**config.mk**
```make
export PLATFORM = ihp-sg13g2
export DESIGN_NAME = cnt_wrap_monitor
export DESIGN_NICKNAME = d
export VERILOG_FILES = /design/src/rtl/cnt_mon_pkg.sv /design/src/rtl/inc4.sv /design/src/rtl/cnt_wrap_monitor.sv
export SDC_FILE = /design/constraint.sdc
export NUM_CORES = 1
export LEC_CHECK = 0
export BUFFER_PORTS_ARGS = -buffer_cell sg13g2_buf_2
export CORE_MARGIN = 25
export CORE_UTILIZATION = 30
export CTS_CLUSTER_DIAMETER = 30
export DETAILED_ROUTE_END_ITERATION = 7
export PLACE_DENSITY = 0.49
export SLEW_MARGIN = 10
export SYNTH_ARGS = -nofsm -noshare
export SYNTH_HDL_FRONTEND = slang
export SYNTH_HIERARCHICAL = 1
export SYNTH_SLANG_ARGS = --single-unit
```
**constraint.sdc**
```tcl
create_clock -name clk -period 3.1 [get_ports clk]
set_input_delay 0.155 -clock clk [delete_from_list [all_inputs] [get_ports clk]]
set_output_delay 0.155 -clock clk [all_outputs]
set_load 0.02 [all_outputs]
```
**src/rtl/cnt_mon_pkg.sv**
```systemverilog
// Shared definitions for the counter wrap monitor.
//   state_t : FSM state encoding (INIT=0, TRACK=1, ERROR=2)
//   CNT_MAX : terminal value of the upstream 4-bit counter
package cnt_mon_pkg;

  typedef enum logic [1:0] {
    ST_INIT  = 2'd0,
    ST_TRACK = 2'd1,
    ST_ERROR = 2'd2
  } state_t;

  localparam logic [3:0] CNT_MAX = 4'd15;

endpackage : cnt_mon_pkg

```
**src/rtl/inc4.sv**
```systemverilog
// 4-bit incrementer: sum = a + 1, cout is the carry out of bit 3.
//   a    : 4-bit operand
//   sum  : 4-bit result (wraps 15 -> 0)
//   cout : high exactly when a == 15
module inc4 (
  input  logic [3:0] a,
  output logic [3:0] sum,
  output logic       cout
);

  assign {cout, sum} = {1'b0, a} + 5'd1;

endmodule : inc4

```
**src/rtl/cnt_wrap_monitor.sv**
```systemverilog
// Watches a free-running 4-bit counter, counts its 15->0 wraps and flags the
// first break in the +1 sequence.
//   clk        : clock, rising edge
//   rst        : asynchronous active-low reset
//   en         : sample enable; low freezes everything, wrap_pulse reads 0
//   clr        : synchronous clear back to the post-reset state (beats en)
//   cnt_in     : upstream counter value
//   wrap_pulse : one-cycle pulse per observed 15->0 step
//   epoch      : wrap count modulo 2^EPOCH_W
//   epoch_ovf  : sticky, epoch rolled over from all-ones
//   err        : sticky, a sequence violation was seen
//   err_exp    : value expected at the first violation
//   err_got    : value received at the first violation
module cnt_wrap_monitor
  import cnt_mon_pkg::*;
#(
  parameter int EPOCH_W = 8
) (
  input  logic               clk,
  input  logic               rst,
  input  logic               en,
  input  logic               clr,
  input  logic [3:0]         cnt_in,
  output logic               wrap_pulse,
  output logic [EPOCH_W-1:0] epoch,
  output logic               epoch_ovf,
  output logic               err,
  output logic [3:0]         err_exp,
  output logic [3:0]         err_got
);

  state_t               state_q;
  state_t               state_d;
  logic [3:0]           prev_q;
  logic [3:0]           prev_d;
  logic                 wrap_pulse_d;
  logic [EPOCH_W-1:0]   epoch_d;
  logic                 epoch_ovf_d;
  logic                 err_d;
  logic [3:0]           err_exp_d;
  logic [3:0]           err_got_d;

  logic [3:0]           exp_val;
  logic                 exp_carry;
  logic [EPOCH_W:0]     epoch_inc;

  inc4 u_inc4 (
    .a    (prev_q),
    .sum  (exp_val),
    .cout (exp_carry)
  );

  // Top bit of epoch_inc is the rollover from all-ones to zero.
  assign epoch_inc = {1'b0, epoch} + {{EPOCH_W{1'b0}}, 1'b1};

  // The incrementer carry and the terminal-count compare must agree; the
  // wrap decision below relies on the explicit compare.
  always_comb begin
    if (rst) begin
      assert (exp_carry == (prev_q == CNT_MAX));
    end
  end

  always_comb begin
    state_d      = state_q;
    prev_d       = prev_q;
    wrap_pulse_d = 1'b0;
    epoch_d      = epoch;
    epoch_ovf_d  = epoch_ovf;
    err_d        = err;
    err_exp_d    = err_exp;
    err_got_d    = err_got;

    if (clr) begin
      state_d     = ST_INIT;
      prev_d      = 4'd0;
      epoch_d     = '0;
      epoch_ovf_d = 1'b0;
      err_d       = 1'b0;
      err_exp_d   = 4'd0;
      err_got_d   = 4'd0;
    end else if (en) begin
      prev_d = cnt_in;
      case (state_q)
        ST_INIT: begin
          state_d = ST_TRACK;
        end
        ST_TRACK: begin
          if (cnt_in == exp_val) begin
            if (prev_q == CNT_MAX) begin
              wrap_pulse_d = 1'b1;
              epoch_d      = epoch_inc[EPOCH_W-1:0];
              if (epoch_inc[EPOCH_W]) begin
                epoch_ovf_d = 1'b1;
              end
            end
          end else begin
            state_d   = ST_ERROR;
            err_d     = 1'b1;
            err_exp_d = exp_val;
            err_got_d = cnt_in;
          end
        end
        ST_ERROR: begin
          // Keep following the counter, but report nothing further.
        end
        default: begin
          state_d = ST_INIT;
        end
      endcase
    end
  end

  always_ff @(posedge clk or negedge rst) begin
    if (!rst) begin
      state_q    <= ST_INIT;
      prev_q     <= 4'd0;
      wrap_pulse <= 1'b0;
      epoch      <= '0;
      epoch_ovf  <= 1'b0;
      err        <= 1'b0;
      err_exp    <= 4'd0;
      err_got    <= 4'd0;
    end else begin
      state_q    <= state_d;
      prev_q     <= prev_d;
      wrap_pulse <= wrap_pulse_d;
      epoch      <= epoch_d;
      epoch_ovf  <= epoch_ovf_d;
      err        <= err_d;
      err_exp    <= err_exp_d;
      err_got    <= err_got_d;
    end
  end

endmodule : cnt_wrap_monitor
```
==> key figures, run 1 <==
Worst setup path
  – Reg2reg end: epoch[7]
  – Worst EP arrival: around 1800 ps
  – Critical path launch point type: flop
  – WS Path Type: reg2reg
  – WP data required: roughly 3200 ps
  – Worst reg2reg path depth: 7
  – CP Capture Type: flop
  – Reg2reg setup slack: roughly 1400 ps
  – Reg-to-Reg Start: prev_q[0]
  – Crit path max fanout: 8

Layout
  – Post-route cell area: roughly 2700 um^2
  – Area grow syn2layout: 13.4%
  – Fraction of final layout cells sized beyond drive strength 1: between 20% and 30%
  – Layout Cells excl Fill: roughly 170
  – Ant diodes: 0
  – Layout Utilization: a little over a third
  – Commonest non-fill, non-tap cell in the layout: buf_2
  – Final nets: 181
  – Most frequent cells in the layout: 26 x buf_2, 25 x dfrbpq_1, 23 x nor2b_1, 15 x mux2_1, 12 x nand2_1

Routing
  – Pre-antenna DRT Iters: 3
  – Vias: just over 1000
  – WL Metal4: roughly 27 um
  – WL Metal3: between 1500 and 2000 um
  – DRT Metal2 WL: 2350 um
  – WL per Instance: 24.7 um
  – ANT nets after route: 0
  – Post-Route WL: approximately 4300 um
  – Vias per cell: slightly below 6
  – # DRC: 0
  – DRT iter0 DRCs: 66

Logic synthesis
  – Gate Count Post-Synth: approximately 140
  – Synthesized net count: 145
  – Syn. warnings: 4
  – Average size of a mapped cell: approximately 18 um^2
  – Netlist Area Pre-Place: around 2400 um^2

Global route
  – Pin count of the biggest net entering global routing: 9
  – First-pass GRT wire length: 6700 um
  – Initial antenna violation count: 0
  – GRT Total Usage: 3.15%
  – Vias in the first global route: around 1100
  – GRT overflow: 0

STA
  – Fin. max-slew vios: 0
  – Tcrit/Tclk final: ~54%
  – Top achievable clock speed: 594 MHz
  – Skew final: around 1.3 ps
  – Max-fanout violation count: 0
  – Worst slew margin: ~80%
  – Tmin final: 1680 ps
  – Final setup violation count: 0
  – RSZ-0062 raised after global routing: false
  – Hold Violations, Final: 0
  – Worst-margin pin slew: 496 ps
  – Fin Setup TNS: 0 ps

Die
  – Core area: 7760 um^2
  – Initial Utilization: ~31%
  – Die Wd: about 140 um
  – TAP cells: 0
  – Row Count: 23
  – Io pins: 27
  – DIE HEIGHT: around 140 um
  – Die area: about 20000 um^2

Clocking
  – Post-CTS setup buffers: 0
  – Clock Sinks: 25
  – Post-CTS Hold Buffers: 0
  – H-tree levels: 2
  – CTS tree: done
  – Clock slew at reported path FFs: approximately 50 ps
  – Worst-Skew Late Latency: ~190 ps
  – Root buf cell: buf_4
  – Max clock buf depth: 2
  – CTS resizes: 0
  – TritonCTS Buffers: 5

Place
  – # placed instances: around 170
  – Final HPWL from detailed placement: around 3400 um
  – Placed Area: about 2700 um^2
  – Routability congestion estimate: approximately 0.5
  – Port Buffers: 26

Power and ir drop
  – Pleak: 320 nW
  – P per Cell Area: between 200 and 250 nW/um^2
  – Worst vdd ir: roughly 1800 uV

Flow run
  – Max_cap viols: 0

Outcome
  – Status: completed

Hold path
  – Worst hold-check path type: in2async
-- layer usage --
| metal | GRT usage (%) | share of wire [%] | up-vias |
|---|---|---|---|
| Metal5 | 0 | 0 | - |
| Metal4 | 0 | 0.63 | 0 |
| Metal3 | 4.90 | 45 | 2 |
| Metal2 | 8.09 | 55 | 460 |
| Metal1 | - | - | 546 |
-- metrics by stage --
step                      hold WS (ps)  total power (W)  setup slack (ps)
after global routing               141         0.000659              1230
after CTS                          144         0.000641              1390
after floorplan                    252         0.000488              1800
final                              153         0.000633              1420
after detailed placement           294         0.000506              1400
after global placement             284         0.000506              1500
-- worst max-delay path, stage by stage, from the launching register on --
cell,delay [ps]
dfrbpq_1,240
nand3_1,100
xnor2_1,130
xnor2_1,120
nand4_1,370
buf_1,220
nor4_1,200
mux2_1,200
-- how the worst max path moves through the flow --
stage | from | end | slack, ps | cells after the start
floorplan | prev_q[0] | epoch[5] | 1800 | 7
global placement | prev_q[0] | epoch[7] | 1500 | 7
detailed placement | prev_q[0] | epoch[7] | 1400 | 7
CTS | prev_q[0] | epoch[7] | 1390 | 7
global route | prev_q[0] | epoch[7] | 1230 | 7
finish | prev_q[0] | epoch[7] | 1420 | 7
-- cell type report --
cell class                 instances  area (um^2)
fill                             523         5020
sequential                        25         1220
multi-input combinational         97         1080
timing repair buffer              37          316
clock buffer                       5         72.6
inverter                           7         38.1
clock inverter                     3         16.3
-- sequential cells by signal, indices dropped and copies added (netlist names) --
register    flops
epoch           8
epoch_ovf       1
err             1
err_exp         4
err_got         4
prev_q          4
state_q         2
wrap_pulse      1
-- report_power, final --
group | internal (W) | switching [W]
Clock | 0.0000626 | 0.0000710
Sequential | 0.000446 | 0.00000413
Combinational | 0.0000220 | 0.0000268
(Power assumes the default switching activity.)
==> run 2, diff against run 1 <==
- ABC_AREA: unset -> 1
- PLACE_DENSITY: 0.49 -> 0.5
- clock period: 3.1 -> 1.59 ns (I/O delays scaled with it)
==> key figures, run 2 <==
Clocking
  – Worst-Skew Late Latency: 190 ps
  – CTS tree: done
  – TritonCTS Buffers: 5
  – CTS resizes: 0
  – Root buf cell: buf_4
  – Post-CTS setup buffers: 0
  – H-tree levels: 2
  – Clock slew at reported path FFs: 50 ps
  – Post-CTS Hold Buffers: 0
  – Max clock buf depth: 2
  – Clock Sinks: 25

Place
  – Routability congestion estimate: roughly 0.48
  – Port Buffers: 26
  – # placed instances: 175
  – Final HPWL from detailed placement: about 3500 um

Die
  – Initial Utilization: a little under a third
  – Io pins: 27
  – TAP cells: 0
  – Die area: between 15000 and 20000 um^2
  – DIE HEIGHT: about 140 um
  – Row Count: 22
  – Core area: 7260 um^2
  – Die Wd: ~140 um

Worst setup path
  – Crit path max fanout: 8
  – Crit-path cells: nand2_2 -> nor2b_1 -> nand2_1 -> nand2_1 -> xnor2_1 -> nand2_1 -> nor2_2 -> or2_1 -> buf_1 -> nand2_2 -> nand2_1 -> nand2_1
  – Most used cell, CP: nand2_1
  – CP Capture Type: flop
  – CP peak stage delay: 250 ps
  – Worst EP arrival: between 1000 and 1500 ps
  – Critical path launch point type: flop
  – Reg-to-Reg Start: prev_q[0]
  – WP data required: ~1700 ps
  – Slowest cell on the critical path: dfrbpq_1
  – Crit path from: prev_q[0]
  – WS Path Type: reg2reg

Layout
  – Most flop-heavy register: epoch
  – Fraction of final layout cells sized beyond drive strength 1: a little under a quarter
  – Layout Utilization: 36.4%
  – Layout Cells excl Fill: 183
  – Ant diodes: 0
  – Most frequent cells in the layout: 35 x nand2_1, 26 x buf_2, 25 x dfrbpq_1, 21 x nand3_1, 15 x inv_1
  – Commonest non-fill, non-tap cell in the layout: nand2_1
  – Final nets: between 150 and 200
  – Max reg flops: 8
  – Area grow syn2layout: 13.9%
  – Fill count: about 490

Routing
  – WL Metal3: around 2000 um
  – WL per Instance: 24.1 um
  – WL Metal4: ~19 um
  – Post-Route WL: ~4400 um
  – # DRC: 0
  – Vias: 1000
  – DRT Metal2 WL: ~2400 um
  – DRT iter0 DRCs: 39
  – ANT nets after route: 0
  – Pre-antenna DRT Iters: 4
  – Vias per cell: about 5.5

Logic synthesis
  – Syn. warnings: 4
  – Average size of a mapped cell: 15.9 um^2
  – Gate Count Post-Synth: between 100 and 150
  – Netlist Area Pre-Place: 2320 um^2
  – Synthesized net count: around 150

Power and ir drop
  – P per Cell Area: a little under 500 nW/um^2
  – Pleak: a little under 300 nW
  – Clk network pwr share: around a fifth
  – Switching share of power: between 10% and 20%
  – Sw Pwr: 0.000232 W
  – Int Power: around 0.0011 W
  – Comb pwr share: 9.8%
  – Seq pwr share: about 70%
  – Worst vdd ir: ~3800 uV

Hold path
  – Worst hold-check path type: in2async

STA
  – Fin. max-slew vios: 0
  – Worst slew margin: 87.1%
  – Skew final: between 3 and 4 ps
  – Tmin final: between 1000 and 1500 ps
  – Fin Setup TNS: 0 ps
  – RSZ-0062 raised after global routing: false
  – Final setup violation count: 0
  – Max-fanout violation count: 0
  – Top achievable clock speed: around 740 MHz
  – Worst-margin pin slew: 323 ps
  – Hold slack final: about 83 ps
  – Hold Violations, Final: 0
  – Tcrit/Tclk final: between 80% and 90%

Global route
  – GRT Total Usage: roughly 3.2%
  – Pin count of the biggest net entering global routing: 9
  – Vias in the first global route: around 1100
  – GRT overflow: 0
  – First-pass GRT wire length: 6860 um
  – Initial antenna violation count: 0

Flow run
  – Max_cap viols: 0

Outcome
  – Status: completed
[run 2: final cells by class]
type	count	area, um^2	share of cell area, %
Sequential cell	25	1220	46.3
Clock buffer	5	72.6	2.74
Timing Repair Buffer	32	279	10.6
Clock inverter	3	16.3	0.617
Multi-Input combinational cell	106	989	37.4
Inverter	12	65.3	2.47
[run 2: worst paths after layout]
| path | to | slack, ps | depth (start not counted) |
|---|---|---|---|
| max in group asynchronous | err_exp[2] | 1190 | 2 |
| min in group clk | err_got[0] | 150 | 4 |
| worst max register to register | err_got[2] | 240 | 12 |
| worst max-delay path | err_got[2] | 240 | 12 |
| worst min register to register | err | 300 | 2 |
| worst min-delay path | prev_q[1] | 80 | 1 |
[run 2: power groups by stage]
stage / registers [W] / clock network, W / logic (W)
2_1_floorplan: 0.000933 / 0 / 0.0000702
5_1_grt: 0.000913 / 0.000296 / 0.000143
3_5_place_dp: 0.000924 / 0 / 0.000129
4_1_cts: 0.000912 / 0.000273 / 0.000130
6_report: 0.000912 / 0.000259 / 0.000128
3_3_place_gp: 0.000923 / 0 / 0.000128
[run 2: stage by stage]
step,setup slack (ps),instance area (um^2),power (W)
after floorplan,483,2320,0.00100
after global placement,313,2560,0.00105
after detailed placement,259,2560,0.00105
after CTS,237,2650,0.00131
after global routing,58.1,2650,0.00135
final,235,2650,0.00130
[run 2: layer usage]
metal   share of wire, %  track usage, %
Metal2                55            7.91
Metal3                44            5.06
Metal4              0.43               0
Metal5                 0               0
[run 2: critical path: cells and delay by family (launching register included)]
kind                   cells  cell delay [ps]
XOR/XNOR                   1              100
flip-flops                 1              250
AND/OR/NAND/NOR           10              740
buffers and inverters      1              160
==> run 3, diff against run 2 <==
--- a/config.mk
+++ b/config.mk
@@ -7,4 +7,2 @@
 export LEC_CHECK = 0
-export ABC_AREA = 1
-export BUFFER_PORTS_ARGS = -buffer_cell sg13g2_buf_2
 export CORE_MARGIN = 25
@@ -13,3 +11,4 @@
 export DETAILED_ROUTE_END_ITERATION = 7
-export PLACE_DENSITY = 0.5
+export DONT_BUFFER_PORTS = 1
+export PLACE_DENSITY = 0.46
 export SLEW_MARGIN = 10
--- a/constraint.sdc
+++ b/constraint.sdc
@@ -3,2 +3,2 @@
 set_output_delay 0.0795 -clock clk [all_outputs]
-set_load 0.02 [all_outputs]
+set_load 0.1 [all_outputs]
==> key figures, run 3 (synthesis results as in run 1) <==
Routing
  – Pre-antenna DRT Iters: 4
  – WL per Instance: roughly 28 um
  – ANT nets after route: 0
  – DRT iter0 DRCs: 48
  – # DRC: 0
  – Vias per cell: about 6.0
  – Post-Route WL: between 4000 and 5000 um
  – Vias: ~1000

Layout
  – Layout Utilization: 36.1%
  – Fraction of final layout cells sized beyond drive strength 1: 6.32%
  – Final nets: 181
  – Max reg flops: 8
  – Commonest non-fill, non-tap cell in the layout: buf_1
  – Area grow syn2layout: 15.7%
  – Ant diodes: 0
  – Layout Cells excl Fill: 174
  – Most frequent cells in the layout: 26 x buf_1, 25 x dfrbpq_1, 22 x nor2b_1, 15 x mux2_1, 12 x nand2_1
  – Most flop-heavy register: epoch

Worst setup path
  – Crit path max fanout: 8
  – CP Capture Type: flop
  – WS Path Type: reg2reg
  – Critical path launch point type: flop
  – Reg2reg setup slack: roughly 140 ps
  – WP data required: 1670 ps
  – Critical path capture point: epoch[6]
  – Crit path from: prev_q[0]
  – Reg2reg end: epoch[6]
  – Worst EP arrival: around 1500 ps
  – Reg-to-Reg Start: prev_q[0]
  – Worst reg2reg path depth: 7

Die
  – Die area: between 15000 and 20000 um^2
  – DIE HEIGHT: ~140 um
  – Core area: 7760 um^2
  – Row Count: 23
  – Initial Utilization: 31.2%
  – Die Wd: between 100 and 150 um
  – Io pins: 27
  – TAP cells: 0

STA
  – Skew final: 2.94 ps
  – Hold Violations, Final: 0
  – Worst slew margin: between 80% and 90%
  – Top achievable clock speed: between 600 and 700 MHz
  – Hold slack final: roughly 16 ps
  – Worst-margin pin slew: roughly 450 ps
  – Tmin final: between 1000 and 1500 ps
  – RSZ-0062 raised after global routing: false
  – Fin Setup TNS: 0 ps
  – Tcrit/Tclk final: 91.4%
  – Final setup violation count: 0
  – Max-fanout violation count: 0
  – Fin. max-slew vios: 0

Power and ir drop
  – Sw Pwr: 0.000223 W
  – Int Power: 0.00104 W
  – Clk network pwr share: 20.8%
  – Comb pwr share: under 10%
  – Seq pwr share: around 70%
  – Worst vdd ir: 2080 uV
  – Switching share of power: 17.6%
  – P per Cell Area: roughly 450 nW/um^2
  – Pleak: between 300 and 400 nW

Clocking
  – TritonCTS Buffers: 5
  – Clock Sinks: 25
  – Worst-Skew Late Latency: approximately 200 ps
  – Root buf cell: buf_4
  – Clock slew at reported path FFs: 50 ps
  – CTS tree: done
  – Max clock buf depth: 2
  – H-tree levels: 2

Global route
  – Initial antenna violation count: 0
  – Pin count of the biggest net entering global routing: 35
  – GRT Total Usage: under 10%
  – Vias in the first global route: around 1100
  – First-pass GRT wire length: between 7000 and 8000 um
  – GRT overflow: 0

Flow run
  – Max_cap viols: 0

Hold path
  – Worst hold-check path type: in2reg

Outcome
  – Status: completed

Place
  – Final HPWL from detailed placement: approximately 3200 um
  – Routability congestion estimate: about 0.49
  – # placed instances: 150
  – Port Buffers: 0
## run 3: cell count changes in the layout (fill, tap and decap cells not counted), sizes merged, moves of 10 or more
cell | before | now
nor2b | 6 | 23
nand2 | 40 | 12
nand3 | 21 | 2
dlygate4sd3 | 0 | 10
mux2 | 4 | 15
## run 3: final cells by class
class                      count  area, um^2
fill                         520        4960
sequential                    25        1220
multi-input combinational     97        1080
timing repair buffer          37         367
clock buffer                   5        72.6
inverter                       7        38.1
clock inverter                 3        16.3
## run 3: how the worst min path moves through the flow
stage                     startpoint          to  cells after the start
final                            clr   epoch_ovf                      2
after global routing             clr   epoch_ovf                      2
after CTS                         en   prev_q[0]                      2
after detailed placement         clr  state_q[1]                      1
after global placement           clr   prev_q[0]                      1
after floorplan                  rst    epoch[0]                      0
## run 3: power groups by stage
stage	Combinational [W]	Sequential, W	Clock, W
final	0.000124	0.000879	0.000264
after global routing	0.000135	0.000878	0.000300
after CTS	0.000117	0.000878	0.000274
after detailed placement	0.0000927	0.000891	0
after global placement	0.0000915	0.000890	0
after floorplan	0.0000567	0.000922	0
## run 3: layer usage
layer / vias up / global-route usage (%) / wire (um) / part of all wire, %
Metal4: 0 / 0 / 24 / 0.49
Metal5: - / 0 / 0 / 0
Metal2: 488 / 8.96 / 2600 / 53
Metal1: 546 / - / - / -
Metal3: 8 / 5.48 / 2260 / 46
## run 3: stage by stage
step	total power (W)	setup slack, ps	area, um^2
after floorplan	0.000979	270	2420
after global placement	0.000981	131	2490
after detailed placement	0.000983	92.1	2490
after CTS	0.00127	61.3	2710
after global routing	0.00131	1.01	2800
final	0.00127	136	2800
## run 3: critical path: stages (launching register included)
cell,delay (ps)
dfrbpq_1,250
nand3_1,110
xnor2_1,120
xnor2_1,120
nand4_1,200
buf_4,160
nor4_2,190
mux2_1,200
## run 3: what timing repair did
item                       4_1_cts  5_1_grt
hold endpoints to repair        32        2
setup endpoints to repair        0       17
resized for setup                0        3
hold buffers                     8        2
setup buffers                    0        1
